## config.mk

```make
export PLATFORM = ihp-sg13g2
export DESIGN_NAME = ffdiv_issue
export DESIGN_NICKNAME = d
export VERILOG_FILES = /design/src/rtl/ffdiv_issue.sv
export SDC_FILE = /design/constraint.sdc
export NUM_CORES = 1
export LEC_CHECK = 0
export ABC_CLOCK_PERIOD_IN_PS = 3800
export BUFFER_PORTS_ARGS = -buffer_cell sg13g2_buf_2
export CAP_MARGIN = 20
export CELL_PAD_IN_SITES_DETAIL_PLACEMENT = 0
export CELL_PAD_IN_SITES_GLOBAL_PLACEMENT = 1
export CORE_MARGIN = 20
export CORE_UTILIZATION = 45
export CTS_CLUSTER_DIAMETER = 50
export DETAILED_ROUTE_END_ITERATION = 6
export GPL_TIMING_DRIVEN = 0
export PLACE_DENSITY = 0.82
export SKIP_LAST_GASP = 1
export SLEW_MARGIN = 10
export SYNTH_ARGS = -nofsm -noshare
export SYNTH_HDL_FRONTEND = slang
export SYNTH_SLANG_ARGS = --single-unit
```

## constraint.sdc

```tcl
create_clock -name clk -period 3.8 [get_ports clk]
set_input_delay 0.19 -clock clk [delete_from_list [all_inputs] [get_ports clk]]
set_output_delay 0.19 -clock clk [all_outputs]
set_load 0.03 [all_outputs]
```

## src/rtl/ffdiv_issue.sv

```systemverilog
// Operand issue/collect sequencer for the FP divider core: queues operand pairs,
// issues one at a time, captures the result. Optional watchdog: FFDIV_ISSUE_TIMEOUT_EN.
module ffdiv_issue #(
  parameter int unsigned DEPTH   = 4,
  parameter int unsigned OPW     = 32,
  parameter int unsigned FLW     = 5,
  parameter int unsigned TIMEOUT = 64
) (
  input  logic                       clk,
  input  logic                       rst,
  input  logic                       in_valid,
  output logic                       in_ready,
  input  logic [OPW-1:0]             in_op1,
  input  logic [OPW-1:0]             in_op2,
  output logic                       core_en,
  output logic [OPW-1:0]             core_op1,
  output logic [OPW-1:0]             core_op2,
  input  logic                       core_ready,
  input  logic [OPW-1:0]             core_result,
  input  logic [FLW-1:0]             core_flag,
  input  logic [$clog2(OPW)-1:0]     core_itr,
  output logic                       out_valid,
  input  logic                       out_ready,
  output logic [OPW-1:0]             out_result,
  output logic [FLW-1:0]             out_flag,
  output logic [$clog2(OPW)-1:0]     out_itr,
  output logic [$clog2(DEPTH):0]     occupancy,
  output logic                       busy
);

  localparam int unsigned AW = $clog2(DEPTH);
  localparam int unsigned CW = AW + 1;
  localparam int unsigned IW = $clog2(OPW);

  typedef enum logic [1:0] {S_IDLE, S_ISSUE, S_WAIT, S_OUT} state_t;

  state_t           r_state, w_next;
  logic [OPW-1:0]   r_mem_op1 [DEPTH];
  logic [OPW-1:0]   r_mem_op2 [DEPTH];
  logic [AW-1:0]    r_wr_ptr, r_rd_ptr;
  logic [CW-1:0]    r_count, w_count_next;
  logic             r_in_ready, r_core_en, r_out_valid, r_busy, r_wait_first;
  logic [OPW-1:0]   r_core_op1, r_core_op2, r_out_result;
  logic [FLW-1:0]   r_out_flag;
  logic [IW-1:0]    r_out_itr;
  logic             w_push, w_pop, w_load, w_capture;

`ifdef FFDIV_ISSUE_TIMEOUT_EN
  localparam int unsigned TCW = $clog2(TIMEOUT + 1);
  logic [TCW-1:0]   r_wait_cnt;
  logic             w_timeout;
`endif

  assign w_push       = in_valid & r_in_ready;
  assign w_pop        = (r_state == S_ISSUE);
  assign w_count_next = r_count + CW'(w_push) - CW'(w_pop);

  // Next-state and capture decisions
  always_comb begin
    w_next    = r_state;
    w_load    = 1'b0;
    w_capture = 1'b0;
`ifdef FFDIV_ISSUE_TIMEOUT_EN
    w_timeout = 1'b0;
`endif
    case (r_state)
      S_IDLE: begin
        if ((r_count != '0) && core_ready) begin
          w_next = S_ISSUE;
          w_load = 1'b1;
        end
      end
      S_ISSUE: w_next = S_WAIT;
      S_WAIT: begin
        // core_ready may still be high from before the start in the first WAIT cycle
        if (!r_wait_first && core_ready) begin
          w_next    = S_OUT;
          w_capture = 1'b1;
        end
`ifdef FFDIV_ISSUE_TIMEOUT_EN
        else if (r_wait_cnt == TCW'(TIMEOUT - 1)) begin
          w_next    = S_OUT;
          w_timeout = 1'b1;
        end
`endif
      end
      S_OUT: begin
        if (out_ready) w_next = S_IDLE;
      end
      default: w_next = S_IDLE;
    endcase
  end

  always_ff @(posedge clk) begin
    if (w_push) begin
      r_mem_op1[r_wr_ptr] <= in_op1;
      r_mem_op2[r_wr_ptr] <= in_op2;
    end
  end

  always_ff @(posedge clk or posedge rst) begin
    if (rst) begin
      r_state      <= S_IDLE;
      r_wr_ptr     <= '0;
      r_rd_ptr     <= '0;
      r_count      <= '0;
      r_in_ready   <= 1'b1;
      r_core_en    <= 1'b0;
      r_core_op1   <= '0;
      r_core_op2   <= '0;
      r_wait_first <= 1'b0;
      r_out_valid  <= 1'b0;
      r_out_result <= '0;
      r_out_flag   <= '0;
      r_out_itr    <= '0;
      r_busy       <= 1'b0;
    end else begin
      r_state      <= w_next;
      if (w_push) r_wr_ptr <= r_wr_ptr + AW'(1);
      if (w_pop)  r_rd_ptr <= r_rd_ptr + AW'(1);
      r_count      <= w_count_next;
      r_in_ready   <= (w_count_next != CW'(DEPTH));
      r_core_en    <= (w_next == S_ISSUE);
      if (w_load) begin
        r_core_op1 <= r_mem_op1[r_rd_ptr];
        r_core_op2 <= r_mem_op2[r_rd_ptr];
      end
      r_wait_first <= (r_state == S_ISSUE);
      if (w_capture) begin
        r_out_result <= core_result;
        r_out_flag   <= core_flag;
        r_out_itr    <= core_itr;
      end
`ifdef FFDIV_ISSUE_TIMEOUT_EN
      // Watchdog substitutes a quiet NaN with only the nanf flag set
      if (w_timeout) begin
        r_out_result <= OPW'(32'h7FC0_0000);
        r_out_flag   <= FLW'(1) << (FLW - 1);
        r_out_itr    <= '0;
      end
`endif
      r_out_valid  <= (w_next == S_OUT);
      r_busy       <= (w_next != S_IDLE);
    end
  end

`ifdef FFDIV_ISSUE_TIMEOUT_EN
  always_ff @(posedge clk or posedge rst) begin
    if (rst)                    r_wait_cnt <= '0;
    else if (r_state == S_ISSUE) r_wait_cnt <= '0;
    else if (r_state == S_WAIT)  r_wait_cnt <= r_wait_cnt + TCW'(1);
  end
`endif

  assign in_ready   = r_in_ready;
  assign core_en    = r_core_en;
  assign core_op1   = r_core_op1;
  assign core_op2   = r_core_op2;
  assign out_valid  = r_out_valid;
  assign out_result = r_out_result;
  assign out_flag   = r_out_flag;
  assign out_itr    = r_out_itr;
  assign occupancy  = r_count;
  assign busy       = r_busy;

endmodule
```

==> results of run 1 <==
-- cells in the mapped netlist, drive strengths merged --
| master | n | area (µm²) |
|---|---|---|
| nor2 | 6 | 47.2 |
| nand2 | 2 | 18.1 |
| nor3 | 6 | 76.2 |
| mux4 | 64 | 2440 |
| and2 | 1 | 9.07 |
| xnor2 | 7 | 102 |
| a21o | 3 | 38.1 |
| nand2b | 6 | 65.3 |
| nor4 | 1 | 10.9 |
| inv | 7 | 38.1 |
| mux2 | 362 | 6570 |
| and3 | 2 | 25.4 |
| tiehi | 1 | 7.26 |
| buf | 58 | 1100 |
| dfrbpq | 376 | 18400 |
| o21ai | 2 | 18.1 |
| a22oi | 2 | 21.7 |
| nand3 | 1 | 9.07 |
| nor2b | 1 | 12.7 |
-- stage by stage --
step | area [µm²] | setup slack, ns
detailed placement | 33400 | 1.80
global route | 39300 | 1.72
CTS | 39300 | 1.80
floorplan | 30900 | 1.35
global placement | 32900 | 0.101
finish | 39300 | 1.83
-- registers in the layout (all words and copies together), names as in the netlist --
register / flops
busy: 1
core_en: 1
core_op1: 32
core_op2: 32
in_ready: 1
occupancy: 3
out_flag: 5
out_itr: 5
out_result: 32
out_valid: 1
r_mem_op1: 128
r_mem_op2: 128
r_rd_ptr: 2
r_state: 2
r_wait_first: 1
r_wr_ptr: 2
-- how the worst min path moves through the flow --
stage,slack (ns),startpoint,end,cells past startpoint
2_1_floorplan,0.30,r_mem_op1[1][0],r_mem_op1[1][0],1
3_3_place_gp,0.31,out_result[26],out_result[26],1
3_5_place_dp,0.31,core_op1[9],core_op1[9],1
4_1_cts,0.002,in_op1[26],r_mem_op1[2][26],2
5_1_grt,0.0004,in_op1[26],r_mem_op1[2][26],2
6_report,0.02,in_op1[26],r_mem_op1[3][26],2
-- worst reg2reg max path: cells and delay by family (launching register included) --
family | cells | stage delay [ns]
buffers and inverters | 5 | 1.16
multiplexers | 2 | 0.51
flip-flops | 1 | 0.17
-- report_power, final --
part	total [mW]	switching [mW]	internal, mW
sequential	8.79	0.680	8.11
combinational	4.93	2.05	2.88
clock	4.84	1.42	3.42
-- layer usage --
| layer | vias to the layer above | share of wire, % | GRT usage, % |
|---|---|---|---|
| Metal1 | 4984 | - | - |
| Metal2 | 4323 | 53 | 21.0 |
| Metal3 | 81 | 45 | 14.3 |
| Metal4 | 0 | 1.2 | 0.219 |
| Metal5 | - | 0 | 0 |
-- area by class of cell --
cell class / count / area (µm²) / share of cell area [%]
Timing Repair Buffer: 401 / 4270 / 10.9
Multi-Input combinational cell: 466 / 9460 / 24.1
Inverter: 7 / 38.1 / 0.0969
Clock inverter: 16 / 116 / 0.295
Sequential cell: 376 / 18400 / 46.9
Clock buffer: 95 / 4050 / 10.3
Buffer: 58 / 1100 / 2.80
Tie cell: 256 / 1860 / 4.73
-- logic make-up (layout without fill, tap and decap cells) --
group / count (synthesis) / in the layout / share of synthesized area [%]
other: 1 / 256 / 0.0250
XOR/XNOR: 7 / 7 / 0.350
buffers and inverters: 65 / 577 / 3.93
AND/OR/NAND/NOR: 26 / 26 / 0.944
AO/OA/AOI/OAI: 7 / 7 / 0.269
multiplexers: 426 / 426 / 31.0
flip-flops: 376 / 376 / 63.5
==> reports/qor.yml, run 1 <==
synth-seq-area-share_pct: 63.5
end_kind: "flop"
ys_types: 26
firstDrtPassIters: 4
cp_slowest_cell: "buf_1"
via_count: 9388
netlist_instances: 908
leakagePower_nw: 1890
crit_buf_inv: 5
cts_resized: 0
clk_pin_slew_ns: 0.02
cp-startpoint: "r_rd_ptr[0]"
max_stage_delay_ns: 0.39
final_util_pct: 62.2
wl_per_cell_um: 34.5
fin_crit_sh_pct: 51.8
outcome: "complete, but fails checks"
violations: "fanout limit"
track_usage_pct: 8.71
clkSinkCount: 376
num_rows: 66
fin_crit_ns: 1.97
gr-total-overflow: 0
synth_area_um2: 29000
path_cells: "buf_2 -> buf_8 -> buf_1 -> buf_4 -> buf_1 -> mux4_1 -> mux2_1"
initial_utilization_pct: 45.9
drtAntennaViolNets: 0
rrSetupSlack_ns: 1.83
syn_area_per_cell_um2: 32.0
dr_wl_metal3_mm: 26.3
drive_gt1_share_pct: 23.3
htreeDepth: 4
required_ns: 4.07
nets: 1753
r2r_cells: 7
crit_end: "core_op2[19]"
antenna_found_initial: 1
path_depth: 7
stdcell_count: 1675
cp.arrival_ns: 2.24
rsz0062_at_grt: "no"
hpwl_mm: 42.0
tightest_slew_ns: 0.468
drt-initial-drc-count: 337
routed_wl_mm: 57.8
num_antenna_cells: 0
p_total_mw: 18.6
numCtsBuffers: 76
holdCritPathClass: "input port to flop"
rr_endpoint: "core_op2[19]"
syn_to_final_growth_pct: 35.4
fmax_mhz: 508
route.metal4.wl_um: 700
cts_tree: "built"
grt_max_degree: 17
n_tap_cell: 0
p_per_area_nw_per_um2: 472
via_per_inst: 5.60
final_common_cell: "dfrbpq_1"
synth-seq-cells: 376
post-cts-setup-buffers: 0
setup_violations: 0
insertion_delay_ns: 0.40
drt-metal2-wl_mm: 30.8
io_buffers: 223
cap_violations: 0
die_width_um: 294
whs_ns: 0.0221
regToRegStartpoint: "r_rd_ptr[0]"
yosys_warnings: 1
grt_pass1_vias: 10700
clockBufferDepth: 3
remaining_drc_errors: 0
grt_pass1_wl_mm: 85.0
core_um2: 63200
finalHoldViolCount: 0
cp_max_fo: 8
die_y_um: 294
io_pins: 224
max-vdd-ir-drop_mv: 4.46
cp_top_family: "buffers and inverters"
crit_top_cell: "buf_1"
layout_common_cells: "dfrbpq_1, mux2_1, tiehi"
crit_type: "flop to flop"
hold_buffers: 105
fin_setup_tns_ns: 0
start_kind: "flop"
slew_headroom_pct: 81.3
fin_skew_ns: 0.0129
drv_fanout: 1
drv_slew: 0
die_area_um2: 86400
gp_congestion: 0.505
dp_cells: 1459
clock-root-buffer: "buf_8"
fill_cells: 2766
(Power assumes the default switching activity.)
==> inputs of run 2 (changes only) <==
--- a/config.mk
+++ b/config.mk
@@ -5,7 +5,7 @@
 export SDC_FILE = /design/constraint.sdc
 export NUM_CORES = 1
 export LEC_CHECK = 0
-export ABC_CLOCK_PERIOD_IN_PS = 3800
+export ABC_CLOCK_PERIOD_IN_PS = 1840
 export BUFFER_PORTS_ARGS = -buffer_cell sg13g2_buf_2
 export CAP_MARGIN = 20
 export CELL_PAD_IN_SITES_DETAIL_PLACEMENT = 0
==> constraint.sdc (replaced) <==
create_clock -name clk -period 1.84 [get_ports clk]
set_input_delay 0.092 -clock clk [delete_from_list [all_inputs] [get_ports clk]]
set_output_delay 0.092 -clock clk [all_outputs]
set_load 0.03 [all_outputs]
==> run 2 against run 1 <==
Compared with the run above:
- the flow still finishes with violations (fanout limit)
- register-to-register slack got worse by 1.7 ns
- highest routed layer unchanged
- critical endpoint is now core_op1[28]
- utilization about the same
- largest power group unchanged
- sequential power increased by 110%
- power increased by 110%
- fmax increased by 16%
- final area about the same
- routed wire length decreased by 2.2%
- global-route usage decreased by 0.18 points
==> reports/qor.yml, run 2 (same netlist as run 1, synthesis figures left out) <==
use_metal4_pct: 0.0349  # -0.18 points
insertion_delay_ns: 0.40  # about the same
via_count: 9305  # -0.88%
worst_slack_ns: 0.138  # -1.69 ns
regToRegStartpoint: "r_rd_ptr[0]"
end_kind: "flop"
use_metal3_pct: 13.8  # -0.50 points
final_common_cell: "dfrbpq_1"
drtAntennaViolNets: 0  # unchanged
top_regs: "r_mem_op1 x128, r_mem_op2 x128"
wl_per_cell_um: 33.6  # -2.5%
remaining_drc_errors: 0  # unchanged
violations: "fanout limit"
grt_pass1_wl_mm: 83.0  # -2.4%
holdCritPathClass: "input port to async pin"
rrSetupSlack_ns: 0.14  # -1.69 ns
fill_cells: 2852  # +3.1%
layout_common_cells: "dfrbpq_1, mux2_1, tiehi"
gp_congestion: 0.502  # -0.59%
tightest_slew_ns: 0.466  # -0.00178 ns
fin_setup_tns_ns: 0  # unchanged
finalHoldViolCount: 0  # unchanged
fmax_mhz: 587  # +16%
io_buffers: 223  # unchanged
drive_gt1_share_pct: 23.5  # +0.21 points
clk_pin_slew_ns: 0.02  # about the same
p_per_area_nw_per_um2: 967  # +100%
die_area_um2: 86400  # unchanged
clkSinkCount: 376  # unchanged
initial_utilization_pct: 45.9  # unchanged
n_tap_cell: 0  # unchanged
stdcell_count: 1681  # +0.36%
cts_tree: "built"
p_sw_mw: 8.47  # +100%
gr-total-overflow: 0  # unchanged
leakagePower_nw: 1870  # -1.2%
drv_fanout: 1  # unchanged
outcome: "complete, but fails checks"
setup_violations: 0  # unchanged
p_int_mw: 29.6  # +110%
die_y_um: 294  # unchanged
max-vdd-ir-drop_mv: 16.3  # +260%
fin_crit_sh_pct: 92.5  # +41 points
metal2_usage_pct: 21.0  # about the same
track_usage_pct: 8.52  # -0.18 points
num_antenna_cells: 0  # unchanged
io_pins: 224  # unchanged
fin_skew_ns: 0.00875  # -0.00415 ns
via_per_inst: 5.54  # -1.2%
antenna_found_initial: 0  # -1
grt_max_degree: 17  # unchanged
core_um2: 63200  # unchanged
cp.arrival_ns: 1.97  # -0.27 ns
die_width_um: 294  # unchanged
syn_to_final_growth_pct: 35.5  # about the same
start_kind: "flop"
fin_crit_ns: 1.70  # -0.267 ns
drt-initial-drc-count: 344  # +2.1%
rsz0062_at_grt: "no"
dp_cells: 1460  # +0.069%
clock-root-buffer: "buf_8"
required_ns: 2.11  # -1.96 ns
hpwl_mm: 41.3  # -1.8%
firstDrtPassIters: 4  # unchanged
routed_wl_mm: 56.5  # -2.2%
grt_busiest_layer: "Metal2"
slew_headroom_pct: 81.4  # about the same
htreeDepth: 4  # unchanged
power.share.combinational_pct: 26.6  # about the same
power_frac_clock_pct: 25.7  # -0.4 points
drv_slew: 0  # unchanged
place_ws_ns: -0.163  # -1.97 ns
numCtsBuffers: 77  # +1.3%
crit_type: "flop to flop"
nets: 1759  # +0.34%
rr_endpoint: "core_op1[28]"
num_rows: 66  # unchanged
switching_share_pct: 22.3  # -0.080 points
r2r_cells: 7  # unchanged
seqPwrFrac_pct: 47.7  # +0.3 points
clockBufferDepth: 3  # unchanged
cap_violations: 0  # unchanged
cp_max_fo: 8  # unchanged
grt_pass1_vias: 10500  # -2.0%
-- run 2: per-stage QoR --
step                instance area, µm²  utilization, %  hold slack, ns  power [mW]
floorplan                        30900               -           0.221        25.3
global placement                 32900            52.0           0.282        27.8
detailed placement               33400            52.9           0.282        28.3
CTS                              39300            62.2           0.204        38.3
global route                     39300            62.2           0.206        39.4
finish                           39300            62.2           0.236        38.0
-- run 2: routing by layer --
layer | part of all wire, % | routed length, µm
Metal4 | 0.44 | 249
Metal2 | 55 | 31100
Metal3 | 44 | 25200
Metal5 | 0 | 0
-- run 2: worst max path at each step --
stage                 from          endpoint  slack, ns  cells after the start
2_1_floorplan          rst              busy       0.49                      1
3_3_place_gp           rst      core_op2[23]      -0.21                      2
3_5_place_dp   r_rd_ptr[0]      core_op2[19]      -0.16                      7
4_1_cts           in_ready  r_mem_op1[2][17]       0.01                      7
5_1_grt        r_rd_ptr[0]      core_op1[28]      0.009                      7
6_report       r_rd_ptr[0]      core_op1[28]       0.14                      7
-- run 2: critical path: stages, from the launching register on --
cell,delay (ns)
dfrbpq_1,0.17
buf_2,0.09
buf_8,0.08
buf_2,0.22
buf_4,0.19
buf_1,0.34
mux4_1,0.36
mux2_1,0.13
-- run 2: timing repair --
item / in CTS / in global routing
hold buffers: 109 / 0
resized for setup: 2 / 5
pin swaps: 0 / 0
hold endpoints to repair: 303 / 0
setup buffers: 0 / 0
endpoints found under the setup margin: 14 / 85
-- run 2: final cells by class --
type | count | area [µm²] | share of cell area (%)
Multi-Input combinational cell | 466 | 9460 | 24.1
Buffer | 58 | 1100 | 2.80
Tie cell | 256 | 1860 | 4.72
Clock buffer | 89 | 3930 | 9.99
Inverter | 7 | 39.9 | 0.101
Clock inverter | 23 | 174 | 0.443
Timing Repair Buffer | 406 | 4350 | 11.1
Sequential cell | 376 | 18400 | 46.8
-- run 2: power by group through the flow --
stage	logic, mW	registers [mW]	clock network (mW)
3_3_place_gp	9.65	18.1	0
4_1_cts	10.3	18.2	9.85
3_5_place_dp	10.0	18.2	0
2_1_floorplan	6.40	18.9	0
6_report	10.1	18.1	9.79
5_1_grt	10.8	18.5	10.2
==> inputs of run 3 (changes only) <==
--- a/config.mk
+++ b/config.mk
@@ -11,11 +11,11 @@
 export CELL_PAD_IN_SITES_DETAIL_PLACEMENT = 0
 export CELL_PAD_IN_SITES_GLOBAL_PLACEMENT = 1
 export CORE_MARGIN = 20
-export CORE_UTILIZATION = 45
+export CORE_UTILIZATION = 50
 export CTS_CLUSTER_DIAMETER = 50
 export DETAILED_ROUTE_END_ITERATION = 6
 export GPL_TIMING_DRIVEN = 0
-export PLACE_DENSITY = 0.82
+export PLACE_DENSITY = 0.89
 export SKIP_LAST_GASP = 1
 export SLEW_MARGIN = 10
 export SYNTH_ARGS = -nofsm -noshare
==> run 3 against run 2 <==
Compared with the run above:
- the run now ends clean
- utilization is 4.9 points higher
- count of clock-buffer cells in the layout shrank 14
- critical endpoint is now core_op2[19]
- critical path depth unchanged
==> reports/qor.yml, run 3 (same netlist as run 1, synthesis figures left out) <==
n_tap_cell: 0  # unchanged
clockBufferDepth: 3  # unchanged
leakagePower_nw: 1540  # -18%
cts_tree: "built"
fin_skew_ns: 0.00665  # -0.00210 ns
core_um2: 57300  # -9.4%
num_antenna_cells: 0  # unchanged
grt_pass1_vias: 10700  # +1.7%
final_common_cell: "dfrbpq_1"
whs_ns: 0.0612  # -0.175 ns
crit_buf_inv: 5  # unchanged
stdcell_count: 1660  # -1.2%
cap_violations: 0  # unchanged
start_kind: "flop"
placed_cell_area_um2: 33400  # about the same
io_buffers: 223  # unchanged
fin_crit_sh_pct: 94.7  # +2.2 points
clkSinkCount: 376  # unchanged
via_per_inst: 5.65  # +2.1%
multi_input_area_um2: 9460  # unchanged
antenna_found_initial: 0  # unchanged
cp.arrival_ns: 1.95  # -0.02 ns
grt_max_degree: 9  # -8
nets: 1747  # -0.68%
finalHoldViolCount: 0  # unchanged
outcome: "finished clean"
die_y_um: 281  # -4.4%
tightest_slew_ns: 0.463  # -0.00360 ns
path_cells: "buf_2 -> buf_8 -> buf_2 -> buf_4 -> buf_1 -> mux4_1 -> mux2_1"
place_ws_ns: -0.163  # +0.000274 ns
fill_cells: 2399  # -16%
gr-total-overflow: 0  # unchanged
die_width_um: 281  # -4.4%
crit_top_cell: "buf_2"
rsz0062_at_grt: "no"
htreeDepth: 3  # -1
cp_top_family: "buffers and inverters"
crit_type: "flop to flop"
max_stage_delay_ns: 0.38  # +0.02 ns
layout_common_cells: "dfrbpq_1, mux2_1, tiehi"
drt-initial-drc-count: 314  # -8.7%
clk_pin_slew_ns: 0.03  # about the same
hpwl_mm: 41.1  # -0.39%
die_area_um2: 78900  # -8.7%
insertion_delay_ns: 0.33  # -0.07 ns
clock-root-buffer: "buf_8"
drv_slew: 0  # unchanged
holdCritPathClass: "input port to flop"
wl_per_cell_um: 34.1  # +1.4%
dp_cells: 1461  # +0.068%
fin_crit_ns: 1.74  # +0.0399 ns
worst_slack_ns: 0.0979  # -0.0399 ns
final_util_pct: 67.1  # +4.9 points
drive_gt1_share_pct: 22.6  # -0.91 points
numCtsBuffers: 65  # -16%
slew_headroom_pct: 81.5  # +0.14 points
required_ns: 2.05  # -0.06 ns
grt_pass1_wl_mm: 84.6  # +2.0%
routed_wl_mm: 56.6  # +0.10%
end_kind: "flop"
track_usage_pct: 9.28  # +0.76 points
p_per_area_nw_per_um2: 944  # -2.4%
gp_congestion: 0.579  # +15%
remaining_drc_errors: 0  # unchanged
drv_fanout: 0  # -1
top_regs: "r_mem_op1 x128, r_mem_op2 x128"
syn_to_final_growth_pct: 32.4
via_count: 9386  # +0.87%
setup_violations: 0  # unchanged
fin_area_um2: 38400  # -2.3%
drtAntennaViolNets: 0  # unchanged
initial_utilization_pct: 50.7  # +4.8 points
cp_slowest_cell: "mux4_1"
fmax_mhz: 574  # -2.3%
firstDrtPassIters: 4  # unchanged
post-cts-setup-buffers: 0  # unchanged
regArea_um2: 18400  # unchanged
io_pins: 224  # unchanged
max-vdd-ir-drop_mv: 34.1  # +110%
cp_max_fo: 8  # unchanged
num_rows: 63  # -4.5%
run 3: changes by cell type in the layout (fill, tap and decap cells not counted):
cell,previous run,this run
buf_1,73,75
buf_16,84,61
buf_2,236,235
buf_8,42,51
dlygate4sd3_1,109,108
inv_1,14,12
inv_2,10,9
inv_4,6,2
run 3: final cells by class:
| class | count | area share, % |
|---|---|---|
| Timing Repair Buffer | 406 | 11.3 |
| Multi-Input combinational cell | 466 | 24.6 |
| Tie cell | 256 | 4.83 |
| Buffer | 58 | 2.87 |
| Sequential cell | 376 | 47.9 |
| Clock buffer | 75 | 8.06 |
| Clock inverter | 16 | 0.293 |
| Inverter | 7 | 0.104 |
run 3: path summary, 6_finish.rpt:
kind / cells past startpoint / slack [ns] / end / start
max: 7 / 0.1 / core_op2[19] / r_rd_ptr[0]
min: 4 / 0.06 / out_valid / core_ready
max reg2reg: 7 / 0.1 / core_op2[19] / r_rd_ptr[0]
min reg2reg: 1 / 0.31 / core_op1[15] / core_op1[15]
max in group asynchronous: 7 / 0.57 / occupancy[0] / rst
min in group asynchronous: 4 / 0.37 / core_op2[0] / rst
run 3: through the flow:
stage / TNS, ns / power [mW]
6_report: 0 / 36.3
5_1_grt: 0 / 37.6
4_1_cts: 0 / 36.4
3_5_place_dp: -1.36 / 28.3
3_3_place_gp: -10.75 / 27.7
2_1_floorplan: 0 / 25.3
run 3: worst register-to-register path: stages (launching register included):
cell and delay [ns]:
dfrbpq_1 0.17, buf_2 0.09, buf_8 0.08, buf_2 0.22
buf_4 0.19, buf_1 0.37, mux4_1 0.38, mux2_1 0.13
run 3: timing repair:
action                                  in CTS  in global routing
gates resized for setup                      1                  5
hold endpoints to repair                   300                  0
hold buffers                               108                  0
endpoints found under the setup margin      15                110
run 3: power breakdown:
group | switching, mW | internal [mW]
Sequential | 1.42 | 16.7
Combinational | 4.22 | 5.93
Clock | 2.57 | 5.38
Total | 8.21 | 28.1
run 3: per-layer routing:
metal   vias up  part of all wire, %  GRT usage [%]  wire length [µm]
Metal1     4945                    -              -                 -
Metal2     4396                   55           23.2             31400
Metal3       45                   44           14.8             24900
Metal4        0                 0.45         0.0596               253
Metal5        -                    0              0                 0
